`config.mk`:
```
export PLATFORM = asap7
export DESIGN_NAME = calc_cmd_arbiter_flat
export DESIGN_NICKNAME = d
export VERILOG_FILES = /design/src/rtl/calc_cmd_arbiter_if.sv /design/src/rtl/calc_cmd_arbiter.sv /design/src/flat_wrapper.sv
export SDC_FILE = /design/constraint.sdc
export NUM_CORES = 1
export LEC_CHECK = 0
export BUFFER_PORTS_ARGS = -buffer_cell BUFx3_ASAP7_75t_R
export CELL_PAD_IN_SITES_DETAIL_PLACEMENT = 0
export CELL_PAD_IN_SITES_GLOBAL_PLACEMENT = 1
export CORE_ASPECT_RATIO = 0.8
export CORE_UTILIZATION = 43
export CORNER = WC
export CTS_BUF_LIST = BUFx2_ASAP7_75t_R
export DETAILED_ROUTE_END_ITERATION = 7
export PLACE_DENSITY = 0.82
export SLEW_MARGIN = 20
export SYNTH_ARGS = -nofsm -noshare
export SYNTH_HDL_FRONTEND = slang
export SYNTH_SLANG_ARGS = --single-unit
```
`constraint.sdc`:
```
# times in ps, capacitances in fF
create_clock -name clock -period 552 [get_ports clock]
set_input_delay 27.6 -clock clock [delete_from_list [all_inputs] [get_ports clock]]
set_output_delay 27.6 -clock clock [all_outputs]
set_load 1 [all_outputs]
```
`src/rtl/calc_cmd_arbiter_if.sv`:
```
// Bus between the command arbiter, its two requesters and the calculator.
// A request transfers on a rising clock edge where valid and ready are both high; ready never waits on nothing but valid, and cmd is held stable while valid is high.
interface calc_cmd_arbiter_if;
  logic       req_a_valid;
  logic [3:0] req_a_cmd;
  logic       req_a_ready;
  logic       req_b_valid;
  logic [3:0] req_b_cmd;
  logic       req_b_ready;
  logic [1:0] calc_status;
  logic [3:0] calc_cmd;
  logic [1:0] grant;
  logic       busy;
  logic       err_calc;
  logic       err_timeout;
  logic       err_clr;
  logic [2:0] state;

  modport master (
    output req_a_valid, req_a_cmd, req_b_valid, req_b_cmd, calc_status, err_clr,
    input  req_a_ready, req_b_ready, calc_cmd, grant, busy, err_calc, err_timeout, state
  );

  modport slave (
    input  req_a_valid, req_a_cmd, req_b_valid, req_b_cmd, calc_status, err_clr,
    output req_a_ready, req_b_ready, calc_cmd, grant, busy, err_calc, err_timeout, state
  );
endinterface

```
`src/rtl/calc_cmd_arbiter.sv`:
```
// Round-robin arbiter sharing the calculator's 4-bit command input between two requesters.
// One command in flight at a time; issued as a single-cycle pulse, NOP otherwise.
module calc_cmd_arbiter #(
  parameter logic [3:0] NOP_CODE     = 4'hD,
  parameter int         ACK_TIMEOUT  = 8,
  parameter int         BUSY_TIMEOUT = 255
) (
  input logic          clock,
  input logic          reset,
  calc_cmd_arbiter_if.slave bus
);
  localparam int CNT_MAX_V = (ACK_TIMEOUT > BUSY_TIMEOUT) ? ACK_TIMEOUT : BUSY_TIMEOUT;
  localparam int CNT_W     = $clog2(CNT_MAX_V + 1);
  localparam logic [CNT_W-1:0] ACK_LIM  = CNT_W'(ACK_TIMEOUT);
  localparam logic [CNT_W-1:0] BUSY_LIM = CNT_W'(BUSY_TIMEOUT);
  localparam logic [1:0] ST_ERR   = 2'b00;
  localparam logic [1:0] ST_READY = 2'b10;

  typedef enum logic [2:0] {
    IDLE      = 3'd0,
    ISSUE     = 3'd1,
    WAIT_ACK  = 3'd2,
    WAIT_DONE = 3'd3,
    HALT      = 3'd4
  } state_t;

  state_t           state, state_next;
  logic [CNT_W-1:0] count, count_inc;
  logic             ptr_b;
  logic [3:0]       cmd_reg;
  logic [1:0]       grant_reg;
  logic             err_calc_reg, err_timeout_reg;
  logic             calc_error, calc_ready;
  logic             pick_a, pick_b, ready_a, ready_b, accept;
  logic [3:0]       accept_cmd;
  logic             timeout_hit;

  assign calc_error = (bus.calc_status == ST_ERR);
  assign calc_ready = (bus.calc_status == ST_READY);
  assign count_inc  = (count == '1) ? count : count + 1'b1;

  // ptr_b set means A was served last, so B wins a tie
  assign pick_a = bus.req_a_valid && (!bus.req_b_valid || !ptr_b);
  assign pick_b = bus.req_b_valid && (!bus.req_a_valid || ptr_b);

  always_ff @(posedge clock) begin
    if (reset) state <= IDLE;
    else       state <= state_next;
  end

  always_comb begin
    state_next = state;
    if (state != HALT && calc_error) begin
      state_next = HALT;
    end else begin
      case (state)
        IDLE:      if (accept && accept_cmd != NOP_CODE) state_next = ISSUE;
        ISSUE:     state_next = WAIT_ACK;
        WAIT_ACK: begin
          if (!calc_ready)               state_next = WAIT_DONE;
          else if (count_inc == ACK_LIM) state_next = IDLE;
        end
        WAIT_DONE: begin
          if (calc_ready)                 state_next = IDLE;
          else if (count_inc == BUSY_LIM) state_next = HALT;
        end
        HALT:      if (bus.err_clr && !calc_error) state_next = IDLE;
        default:   state_next = IDLE;
      endcase
    end
  end

  always_comb begin
    ready_a     = (state == IDLE) && calc_ready && pick_a;
    ready_b     = (state == IDLE) && calc_ready && pick_b;
    accept      = ready_a || ready_b;
    accept_cmd  = ready_a ? bus.req_a_cmd : bus.req_b_cmd;
    timeout_hit = (state == WAIT_DONE) && !calc_error && !calc_ready && (count_inc == BUSY_LIM);
  end

  always_ff @(posedge clock) begin
    if (reset) begin
      cmd_reg         <= NOP_CODE;
      grant_reg       <= 2'b00;
      count           <= '0;
      ptr_b           <= 1'b0;
      err_calc_reg    <= 1'b0;
      err_timeout_reg <= 1'b0;
    end else begin
      // calc_cmd carries the command only for the single ISSUE cycle
      cmd_reg <= (state_next == ISSUE) ? accept_cmd : NOP_CODE;

      if (state_next == IDLE || state_next == HALT) grant_reg <= 2'b00;
      else if (state_next == ISSUE)                 grant_reg <= {ready_b, ready_a};

      if ((state == WAIT_ACK  && state_next == WAIT_ACK) ||
          (state == WAIT_DONE && state_next == WAIT_DONE))
        count <= count_inc;
      else
        count <= '0;

      if (ready_a)      ptr_b <= 1'b1;
      else if (ready_b) ptr_b <= 1'b0;

      // a fresh error report wins over a simultaneous clear
      if (calc_error && (state != HALT || bus.err_clr)) err_calc_reg <= 1'b1;
      else if (bus.err_clr)                             err_calc_reg <= 1'b0;

      if (timeout_hit)      err_timeout_reg <= 1'b1;
      else if (bus.err_clr) err_timeout_reg <= 1'b0;
    end
  end

  assign bus.req_a_ready = ready_a;
  assign bus.req_b_ready = ready_b;
  assign bus.calc_cmd    = cmd_reg;
  assign bus.grant       = grant_reg;
  assign bus.busy        = (state != IDLE);
  assign bus.err_calc    = err_calc_reg;
  assign bus.err_timeout = err_timeout_reg;
  assign bus.state       = state;
endmodule

```
`src/flat_wrapper.sv`:
```
// flat-port wrapper written by rule: the top's interface ports become plain ports
module calc_cmd_arbiter_flat 
#(
  parameter logic [3:0] NOP_CODE     = 4'hD,
  parameter int         ACK_TIMEOUT  = 8,
  parameter int         BUSY_TIMEOUT = 255
)
  (clock, reset, bus_req_a_valid, bus_req_a_cmd, bus_req_b_valid, bus_req_b_cmd, bus_calc_status, bus_err_clr, bus_req_a_ready, bus_req_b_ready, bus_calc_cmd, bus_grant, bus_busy, bus_err_calc, bus_err_timeout, bus_state);
  calc_cmd_arbiter_if bus_i ();
  input logic clock;
  input logic reset;
  input wire logic [$bits(bus_i.req_a_valid)-1:0] bus_req_a_valid;
  input wire logic [$bits(bus_i.req_a_cmd)-1:0] bus_req_a_cmd;
  input wire logic [$bits(bus_i.req_b_valid)-1:0] bus_req_b_valid;
  input wire logic [$bits(bus_i.req_b_cmd)-1:0] bus_req_b_cmd;
  input wire logic [$bits(bus_i.calc_status)-1:0] bus_calc_status;
  input wire logic [$bits(bus_i.err_clr)-1:0] bus_err_clr;
  output wire logic [$bits(bus_i.req_a_ready)-1:0] bus_req_a_ready;
  output wire logic [$bits(bus_i.req_b_ready)-1:0] bus_req_b_ready;
  output wire logic [$bits(bus_i.calc_cmd)-1:0] bus_calc_cmd;
  output wire logic [$bits(bus_i.grant)-1:0] bus_grant;
  output wire logic [$bits(bus_i.busy)-1:0] bus_busy;
  output wire logic [$bits(bus_i.err_calc)-1:0] bus_err_calc;
  output wire logic [$bits(bus_i.err_timeout)-1:0] bus_err_timeout;
  output wire logic [$bits(bus_i.state)-1:0] bus_state;
  assign bus_i.req_a_valid = bus_req_a_valid;
  assign bus_i.req_a_cmd = bus_req_a_cmd;
  assign bus_i.req_b_valid = bus_req_b_valid;
  assign bus_i.req_b_cmd = bus_req_b_cmd;
  assign bus_i.calc_status = bus_calc_status;
  assign bus_i.err_clr = bus_err_clr;
  assign bus_req_a_ready = bus_i.req_a_ready;
  assign bus_req_b_ready = bus_i.req_b_ready;
  assign bus_calc_cmd = bus_i.calc_cmd;
  assign bus_grant = bus_i.grant;
  assign bus_busy = bus_i.busy;
  assign bus_err_calc = bus_i.err_calc;
  assign bus_err_timeout = bus_i.err_timeout;
  assign bus_state = bus_i.state;
  calc_cmd_arbiter #(.NOP_CODE(NOP_CODE), .ACK_TIMEOUT(ACK_TIMEOUT), .BUSY_TIMEOUT(BUSY_TIMEOUT)) u_core (.clock(clock), .reset(reset), .bus(bus_i));
endmodule
```
**Yosys cells after proc, flatten, opt, wreduce, memory -nomap -nowiden**

Cells that the tools add are included.

- Bits in registers: 20
- Bits in latches: 0
- Bits in writable memories: 0
- Memory bits (read-only): 0
- Bits of input ports: 15
- Word-level logic and storage cells: 74
- Memories: 0

- $add $sub $neg: 1
- $mul: 0
- Div/mod/pow operators: 0
- $lt $le $gt $ge: 0
- Equality and inequality tests: 14
- Shift operators: 0
- Mux-type cells: 15
- Bitwise gates (word level): 2
- Reductions and logical operators: 35

Operators with widths:

| cell | number |
|---|---|
| $mux 3 | 7 |
| $eq 8x8->1 const B | 2 |
| $pmux 3 s5 | 1 |
| $logic_and 1x1->1 | 14 |
| $eq 3x2->1 const B | 4 |
| $add 8x1->8 const B | 1 |
| $eq 8x4->1 const B | 1 |
| $mux 8 | 1 |
| $eq 3x1->1 const B | 2 |
| $eq 3x3->1 const B | 2 |
| $logic_not 3->1 | 2 |
| $logic_or 1x1->1 | 6 |
| $reduce_bool 2->1 | 3 |
| $reduce_or 2->1 | 3 |
| $logic_not 1->1 | 5 |
| $mux 1 | 5 |
| $mux 4 | 1 |
| $ne 4x4->1 const B | 1 |
| $ne 3x3->1 const B | 1 |
| $reduce_bool 3->1 | 1 |
| $eq 2x2->1 const B | 1 |
| $logic_not 2->1 | 1 |
| $not 1->1 | 2 |

**Depth between registers and ports, before layout**

Gate-level depths: netlist of the first run.

- Word-level depth: 15
- Gate-level depth with buffers: 9

**Worst setup path after synthesis of the first run**

Ideal clock, no wire load.

- Path type: register -> register
- Start: register u_core.count[3]
- End: register u_core.count[3]
- Setup time: 30.0 ps
- Arrival: 434.2 ps
- Required time: 522.0 ps
- Slack: 87.8 ps
- Cell stages (with the launch flop): 9
- Path buffers: 2
- Cell sequence: DFFHQNx1 OR5x1 BUFx6f NOR2x1 OR3x1 OR2x2 AO21x1 BUFx6f AND4x2

- Cells in the longest elaborated chain, start to end: 12

RTL lines:

| element | line | text |
|---|---|---|
| from (decl) | calc_cmd_arbiter.sv:28 | `logic [CNT_W-1:0] count, count_inc;` |
| from (signal assigned) | calc_cmd_arbiter.sv:98 | `count <= count_inc;` |
| $add 8x1->8 / $eq 8x8->1 (equally long branches) | calc_cmd_arbiter.sv:40 | `assign count_inc = (count == '1) ? count : count + 1'b1;` |
| $mux 8 (*) | calc_cmd_arbiter.sv:40 |  |
| $eq 8x8->1 / $eq 8x4->1 (equally long branches) | calc_cmd_arbiter.sv:65, calc_cmd_arbiter.sv:61 |  |
| $mux 3, on equally long branches | calc_cmd_arbiter.sv:65, calc_cmd_arbiter.sv:61 |  |
| $mux 3, on equally long branches | calc_cmd_arbiter.sv:64, calc_cmd_arbiter.sv:60 |  |
| $pmux 3 s5 | calc_cmd_arbiter.sv:56 | `case (state)` |
| $mux 3 | calc_cmd_arbiter.sv:53 | `if (state != HALT && calc_error) begin` |
| $eq 3x2->1, on equally long branches | calc_cmd_arbiter.sv:96, calc_cmd_arbiter.sv:97 |  |
| $logic_and 1x1->1, on equally long branches | calc_cmd_arbiter.sv:96, calc_cmd_arbiter.sv:97 |  |
| $logic_or 1x1->1 | calc_cmd_arbiter.sv:96 | `if ((state == WAIT_ACK && state_next == WAIT_ACK) \|\|` |
| $not 1->1 (no line) | - |  |
| $reduce_or 2->1 (no line) | - |  |

Every way passes the cells marked *; elsewhere a longest branch is shown, timed or not.
A chain may end at the register's enable or synchronous reset.

**Final worst setup path of the first run**

- Start: register u_core.count[3]
- End: register u_core.count[6]

The elaborated chain is that of the path after synthesis.

==> impl_results.md, run 1 <==
* Drc violations at 0
* CP arrival at approximately 550 ps
* Fillcell total at 230
* Final setup fails at 0
* Wire per inst at between 1.5 and 2 um
* CTS tree: built
* Drt first pass iters at 4
* Distinct cells, synth at 31
* Average size of a mapped cell at 0.118 um2
* Yosys reg bits at 20
* DP Area at 21.3 um2
* H-Tree Depth at 1
* Startpoint type of the worst setup path: flop
* Largest net degree at the start of global routing at 13
* Post-CTS Resized at 0
* Clock Pin Slew Worst Setup and Hold Paths at 57 ps
* Yosys top cell area share at 32.3%
* Leakage at ~300 nW
* Die H at 7.80 um
* Port bufs at 28
* Initial Utilization at between 40 and 50%
* Tcrit/Tclk final at slightly below 90%
* Initial DRC count at 58
* Fin. Hold Viols at 0
* Largest Register: u_core.count
* Total negative slack at 0 ps
* First-pass GRT wire length at 579 um
* Setup Buffers After CTS at 0
* Share of cells above drive strength 1 at a little over 40%
* Final setup margin at roughly 60 ps
* Total Routing Usage GR at roughly 6.2%
* Multi-input logic area at 10.4 um2
* Core ar. at roughly 41 um2
* Unrepaired setup endpoints after global routing: false
* Leading area contributor after synthesis: DFFHQNx1
* Rows at 21
* Area growth syn-to-layout at 20.8%
* Worst Hold Class: in -> reg
* Layout Cells excl Fill at 228
* Max_cap viols at 0
* Setup CP Type: reg -> reg
* Slew HR at a little under two thirds
* Status: finished clean
* Nets@finish at between 200 and 250
* Hold Crit Depth at 3
* R2r startpoint: u_core.count[3]
* Synth async-reset ratio at 0%
* Hold buffers post-CTS at 4
* Post-DR vias/cell at just over 6
* Post-Syn Nets at about 170
* Worst-Skew Late Latency at ~70 ps
* CTS max path bufs at 2
* Minimum clock period at between 400 and 500 ps
* Grt ovf at 0
* Maximum VDD drop at roughly 0.95 mV
* Synth Warn # at 1
* Synth top area cells: DFFHQNx1, AND3x1, INVx1, NAND2x1, OA21x2
* Total clock sinks at 20
* Most frequently used flop master after synthesis: DFFHQNx1
* Placer Congestion at about 0.51
* Largest fanout on the critical path at 11
* Worst hold start: bus_req_b_cmd[1]
* Dpl hpwl at between 200 and 300 um
* Synth top cells by count: INVx1, DFFHQNx1, AND3x1
* Fmax at 2030 MHz
* Post-Synthesis Cells at ~150
* Setup WS pre-CTS at 63.2 ps
* # IOs at 29
* Worst Hold Path EP: u_core.bus.calc_cmd[1]
* Seq/Total Area, Yosys at around 32%
* Number of global-route vias before repair at about 1400
* Num CTS Buffers at 3
* Clk root buf: BUFx2
* Flop2flop setup slack at between 50 and 60 ps
* Die width at 9.25 um
* Area of the die at ~72 um2
* Post-route ant nets at 0
* Worst reg2reg path endpoint: u_core.count[6]
* Reg area at around 6 um2
* Power Dens Cells at approximately 2900 mW/mm2
* Most frequent cell after synthesis: INVx1
* R2r worst-path depth at 6
* Critical Path End Type: flop
* Pins Over Slew Limit at 0
* Fin area at around 22 um2
* DR vias at approximately 1400
* Slew of the pin with the lowest slew margin at ~120 ps
* Synthesized area at ~18 um2
* ANT cells at 0
* Max reg flops at 8
* Final wirelength at 344 um
* Worst EP required at ~610 ps
* Placed cells at between 200 and 250
* Setup Skew at 5.75 ps
[metrics by stage]
step,utilization [%],hold WS [ps],power [mW]
final,53.6,3.36,0.0629
after floorplan,-,18.9,0.0439
after global routing,53.6,0.774,0.0648
after CTS,53.6,2.62,0.0633
after global placement,52.2,51.5,0.0479
after detailed placement,52.2,51.8,0.0480
[how the worst max path moves through the flow]
stage          cells past startpoint         endpoint             from  slack [ps]
6_report                           6  u_core.count[6]  u_core.count[3]          59
3_5_place_dp                       6  u_core.count[3]  u_core.count[3]          63
3_3_place_gp                       6  u_core.count[3]  u_core.count[4]          77
5_1_grt                            6  u_core.count[3]  u_core.count[3]          42
4_1_cts                            6  u_core.count[3]  u_core.count[3]          60
2_1_floorplan                      8  u_core.count[3]  u_core.count[3]          88
[worst max-delay path, stage by stage (launching register included)]
cell and delay [ps]:
DFFHQNx1 91, OR5x1 119, NOR2x1 39, OR3x1 48
OR2x2 39, AO21x1 71, AND4x2 71
[per-layer routing]
| layer | track usage (%) | vias to the layer above | part of all wire (%) | routed length, um |
|---|---|---|---|---|
| M7 | 0 | - | 0 | 0 |
| M6 | 0 | 0 | 0 | 0 |
| M5 | 2.53 | 0 | 4.4 | 15 |
| M4 | 2.36 | 20 | 8.1 | 28 |
| M3 | 11.8 | 72 | 45 | 155 |
| M2 | 13.7 | 727 | 42 | 145 |
| M1 | - | 589 | - | - |
[area by class of cell]
type,instances,share of cell area (%)
flip-flops and latches,20,26.7
well taps,42,5.61
clock inverters,1,0.334
inverters,22,4.41
clock buffers,3,1.00
repair buffers,38,14.6
multi-input cells,102,47.4
[cell usage in the layout (no fill, tap or decap)]
cell type	count
AND2x2	2
AND2x4	1
AND3x1	13
AND3x2	5
AND4x1	1
AND4x2	3
AND5x2	1
AO21x1	9
AO221x1	1
AO32x1	2
AOI21x1	3
AOI22x1	1
BUFx2	13
BUFx3	28
DFFHQNx1	20
INVx1	22
INVx3	1
NAND2x1	11
NOR2x1	7
NOR3x1	1
OA211x2	1
OA21x2	9
OA22x2	1
OA31x2	1
OAI21x1	6
OR2x2	9
OR3x1	7
OR3x2	1
OR4x1	4
OR5x1	2
[report_power, final]
part	total (mW)	internal, mW	switching [mW]	leakage (nW)
Clock	0.0160	0.00504	0.0110	3.89
Sequential	0.0353	0.0345	0.000715	53.4
Combinational	0.0116	0.00611	0.00526	240
[kinds of logic (layout without fill, tap and decap cells)]
logic type | count (synthesis) | count (layout) | synth area share (%)
and+or+nand+nor | 68 | 68 | 36.5
AOI/OAI and AO/OA | 34 | 34 | 20.8
buffers and inverters | 31 | 64 | 10.5
DFF | 20 | 20 | 32.3
(Power assumes the default switching activity.)
==> run 2: changes to the inputs <==
- MAX_ROUTING_LAYER: not set -> M5
==> impl_results.md, run 2 (synthesized netlist as in run 1, its figures left out) <==
* Startpoint type of the worst setup path: flop
* Drt first pass iters at 2
* Critical Path End Type: flop
* Setup Skew at 5.56 ps
* Number of global-route vias before repair at about 1300
* Status: finished clean
* Fin area at 21.8 um2
* Num CTS Buffers at 3
* Worst Hold Class: in -> reg
* H-Tree Depth at 1
* Most frequent cells in the layout: BUFx3, INVx1, DFFHQNx1
* Max_cap viols at 0
* Rows at 21
* Total Routing Usage GR at approximately 7.8%
* Fillcell total at about 210
* Pwr Total at a little over 0.06 mW
* Port bufs at 28
* Setup CP Type: reg -> reg
* CP arrival at 538 ps
* Reg area at 5.83 um2
* Clock Pin Slew Worst Setup and Hold Paths at 48 ps
* Total negative slack at 0 ps
* Power Dens Cells at about 2800 mW/mm2
* Wire per inst at about 1.5 um
* Maximum VDD drop at between 1 and 1.5 mV
* Worst-Skew Late Latency at approximately 67 ps
* Final setup fails at 0
* First-pass GRT wire length at around 570 um
* Dpl hpwl at approximately 270 um
* Pins Over Slew Limit at 0
* Core ar. at approximately 40 um2
* Nets@finish at slightly above 200
* Commonest non-fill, non-tap cell in the layout: BUFx3
* Post-route ant nets at 0
* Initial DRC count at 60
* Slew HR at ~64%
* Post-DR vias/cell at between 6 and 7
* CTS max path bufs at 2
* Minimum clock period at around 500 ps
* Worst EP required at roughly 600 ps
* R2r startpoint: u_core.count[4]
* CTS tree: built
* Final wirelength at 331 um
* Post-CTS Resized at 0
* Multi-input logic area at 10.4 um2
* ANT cells at 0
* Grt ovf at 0
* Die width at 9.25 um
* Leakage at about 300 nW
* Hold WS at roughly 9.6 ps
* DR vias at between 1000 and 1500
* Drc violations at 0
* Share of cells above drive strength 1 at 40.5%
* Clk root buf: BUFx2
* Setup crit start: u_core.count[4]
* Tcrit/Tclk final at between 80 and 90%
* DP Area at 21.3 um2
* Largest fanout on the critical path at 11
* Worst hold start: bus_req_b_cmd[1]
* # IOs at 29
* Layout Cells excl Fill at approximately 230
* Area growth syn-to-layout at 20.4%
* Utilization after layout at between 50 and 60%
* Largest Register: u_core.count
* Initial Utilization at between 40% and 50%
* Total clock sinks at 20
* Placer Congestion at roughly 0.52
* Slew of the pin with the lowest slew margin at approximately 120 ps
* Setup WS pre-CTS at 67.3 ps
* Placed cells at 220
* Flop2flop setup slack at 60 ps
* Largest net degree at the start of global routing at 12
* Fmax at ~2000 MHz
* Unrepaired setup endpoints after global routing: false
* Final setup margin at 59.9 ps
* Die H at around 8 um
* Max reg flops at 8
* Fin. Hold Viols at 0
* Area of the die at just over 70 um2
-- run 2: final cells by class --
type | count | area share, %
multi-input cells | 102 | 47.6
flip-flops and latches | 20 | 26.8
repair buffers | 38 | 14.6
well taps | 42 | 5.63
inverters | 22 | 4.42
clock buffers | 3 | 1.00
-- run 2: final timing paths --
kind	cells past startpoint	end
min	3	u_core.bus.calc_cmd[1]
min reg2reg	2	u_core.bus.grant[1]
max	6	u_core.count[6]
max reg2reg	6	u_core.count[6]
-- run 2: critical path, stage by stage, from the launching register on --
cell and delay (ps):
DFFHQNx1 88, OR5x1 118, NOR2x1 38, OR3x1 47, OR2x2 40, AO21x1 70
AND4x2 70
-- run 2: report_power, final --
part,total [mW],internal (mW),switching (mW)
registers,0.0353,0.0345,0.000716
clock network,0.0137,0.00441,0.00925
logic,0.0116,0.00611,0.00523
total,0.0606,0.0451,0.0152
-- run 2: timing repair --
| action | 4_1_cts | 5_1_grt |
|---|---|---|
| hold buffers | 4 | 0 |
| setup buffers | 0 | 0 |
| hold endpoints to repair | 2 | 0 |
| endpoints found under the setup margin | 0 | 0 |
-- run 2: routing by layer --
| metal | vias up | track usage (%) | share of wire (%) | wire (um) |
|---|---|---|---|---|
| M1 | 588 | - | - | - |
| M2 | 710 | 13.2 | 43 | 143 |
| M3 | 58 | 11.6 | 46 | 152 |
| M4 | 16 | 2.58 | 6.3 | 21 |
| M5 | 0 | 1.91 | 3.9 | 13 |
| M6 | 0 | - | 0 | 0 |
| M7 | - | - | 0 | 0 |
==> run 3: changes to the inputs <==
- CORE_UTILIZATION: 43 -> 42
- CTS_BUF_LIST: BUFx2_ASAP7_75t_R -> BUFx16f_ASAP7_75t_R
- PLACE_DENSITY: 0.82 -> 0.8
==> impl_results.md, run 3 (synthesized netlist as in run 1, its figures left out) <==
* Max reg flops at 8
* Startpoint type of the worst setup path: flop
* Leakage at 310 nW
* Most frequent cells in the layout: BUFx3, INVx1, DFFHQNx1
* Tcrit/Tclk final at slightly below 90%
* Utilization after layout at between 50 and 60%
* CTS max path bufs at 2
* R2r worst-path depth at 6
* DR vias at approximately 1400
* Final setup margin at ~69 ps
* Area growth syn-to-layout at 22.9%
* Maximum VDD drop at around 1.8 mV
* Total clock sinks at 20
* Dpl hpwl at roughly 270 um
* Total negative slack at 0 ps
* # IOs at 29
* Largest net degree at the start of global routing at 12
* Final setup fails at 0
* Fin. Hold Viols at 0
* Fin area at 22.2 um2
* Fmax at ~2100 MHz
* Number of global-route vias before repair at approximately 1300
* Slew HR at 58.9%
* DP Area at roughly 21 um2
* Flop2flop setup slack at just under 70 ps
* Initial Utilization at between 40% and 50%
* Largest Register: u_core.count
* Clk root buf: BUFx16f
* Post-CTS Resized at 0
* Num CTS Buffers at 3
* Grt ovf at 0
* H-Tree Depth at 1
* Pins Over Slew Limit at 0
* Power Dens Cells at between 3000 and 4000 mW/mm2
* Max_cap viols at 0
* Commonest non-fill, non-tap cell in the layout: BUFx3
* Wire per inst at approximately 1.5 um
* Area of the die at ~73 um2
* ANT cells at 0
* Minimum clock period at around 480 ps
* Share of cells above drive strength 1 at between 30% and 40%
* Post-route ant nets at 0
* Worst EP required at ~580 ps
* Critical Path End Type: flop
* Port bufs at 28
* Rows at 21
* Final wirelength at ~330 um
* Clock Pin Slew Worst Setup and Hold Paths at about 14 ps
* Hold Crit Depth at 3
* Setup CP Type: reg -> reg
* CTS tree: built
* Unrepaired setup endpoints after global routing: false
* Die H at 7.87 um
* Initial DRC count at 35
* Status: finished clean
* Setup Skew at 1.76 ps
* CP arrival at between 500 and 600 ps
* Placer Congestion at around 0.53
* Setup WS pre-CTS at 62.3 ps
* First-pass GRT wire length at 546 um
* Drt first pass iters at 2
* Worst-Skew Late Latency at approximately 50 ps
* Post-DR vias/cell at 6.22
* Worst Hold Class: in -> reg
* Drc violations at 0
* Total Routing Usage GR at 7.51%
* Die width at between 9 and 10 um
* Nets@finish at roughly 200
* Slew of the pin with the lowest slew margin at 131 ps
* Core ar. at 41.3 um2
* Largest fanout on the critical path at 11
==> run 3: worst paths after layout <==
check                           start                   to
setup / recovery      u_core.count[4]      u_core.count[6]
hold / removal                  reset         u_core.ptr_b
setup reg to reg      u_core.count[4]      u_core.count[6]
hold reg to reg   u_core.bus.grant[1]  u_core.bus.grant[1]
==> run 3: where the power goes <==
group / total, mW / internal (mW) / switching (mW)
combinational: 0.0114 / 0.00591 / 0.00522
sequential: 0.0360 / 0.0352 / 0.000724
clock: 0.0412 / 0.0294 / 0.0118
==> run 3: per-layer routing <==
layer  share of wire [%]  GRT usage [%]  vias to the layer above  wire, um
M4                   7.9           2.45                       16        26
M3                    47           11.6                       79       155
M5                   3.0           1.65                        0        10
M2                    41           12.3                      712       136
M6                     0              -                        0         0
M1                     -              -                      580         -
M7                     0              -                        -         0
==> run 3: final cells by class <==
class	instances	area [um2]
fillers	242	19.1
multi-input cells	102	10.4
flip-flops and latches	20	5.83
repair buffers	34	2.89
well taps	42	1.22
clock buffers	3	0.962
inverters	22	0.962
==> run 3: worst max-delay path, stage by stage (launching register included) <==
cell and delay, ps:
DFFHQNx1 77, OR5x1 118, NOR2x1 38, OR3x1 48, OR2x2 40, AO21x1 72
AND4x2 70
==> run 3: repair_timing <==
action / CTS / global route
hold buffers: 1 / 0
hold endpoints to repair: 2 / 0
setup buffers: 0 / 0
==> run 3: per-stage QoR <==
step | total power, mW | hold WS [ps] | cells
global route | 0.0906 | 20.2 | 223
floorplan | 0.0439 | 18.9 | 153
detailed placement | 0.0481 | 51.2 | 219
finish | 0.0886 | 19.3 | 223
CTS | 0.0891 | 19.1 | 223
global placement | 0.0480 | 51.9 | 219
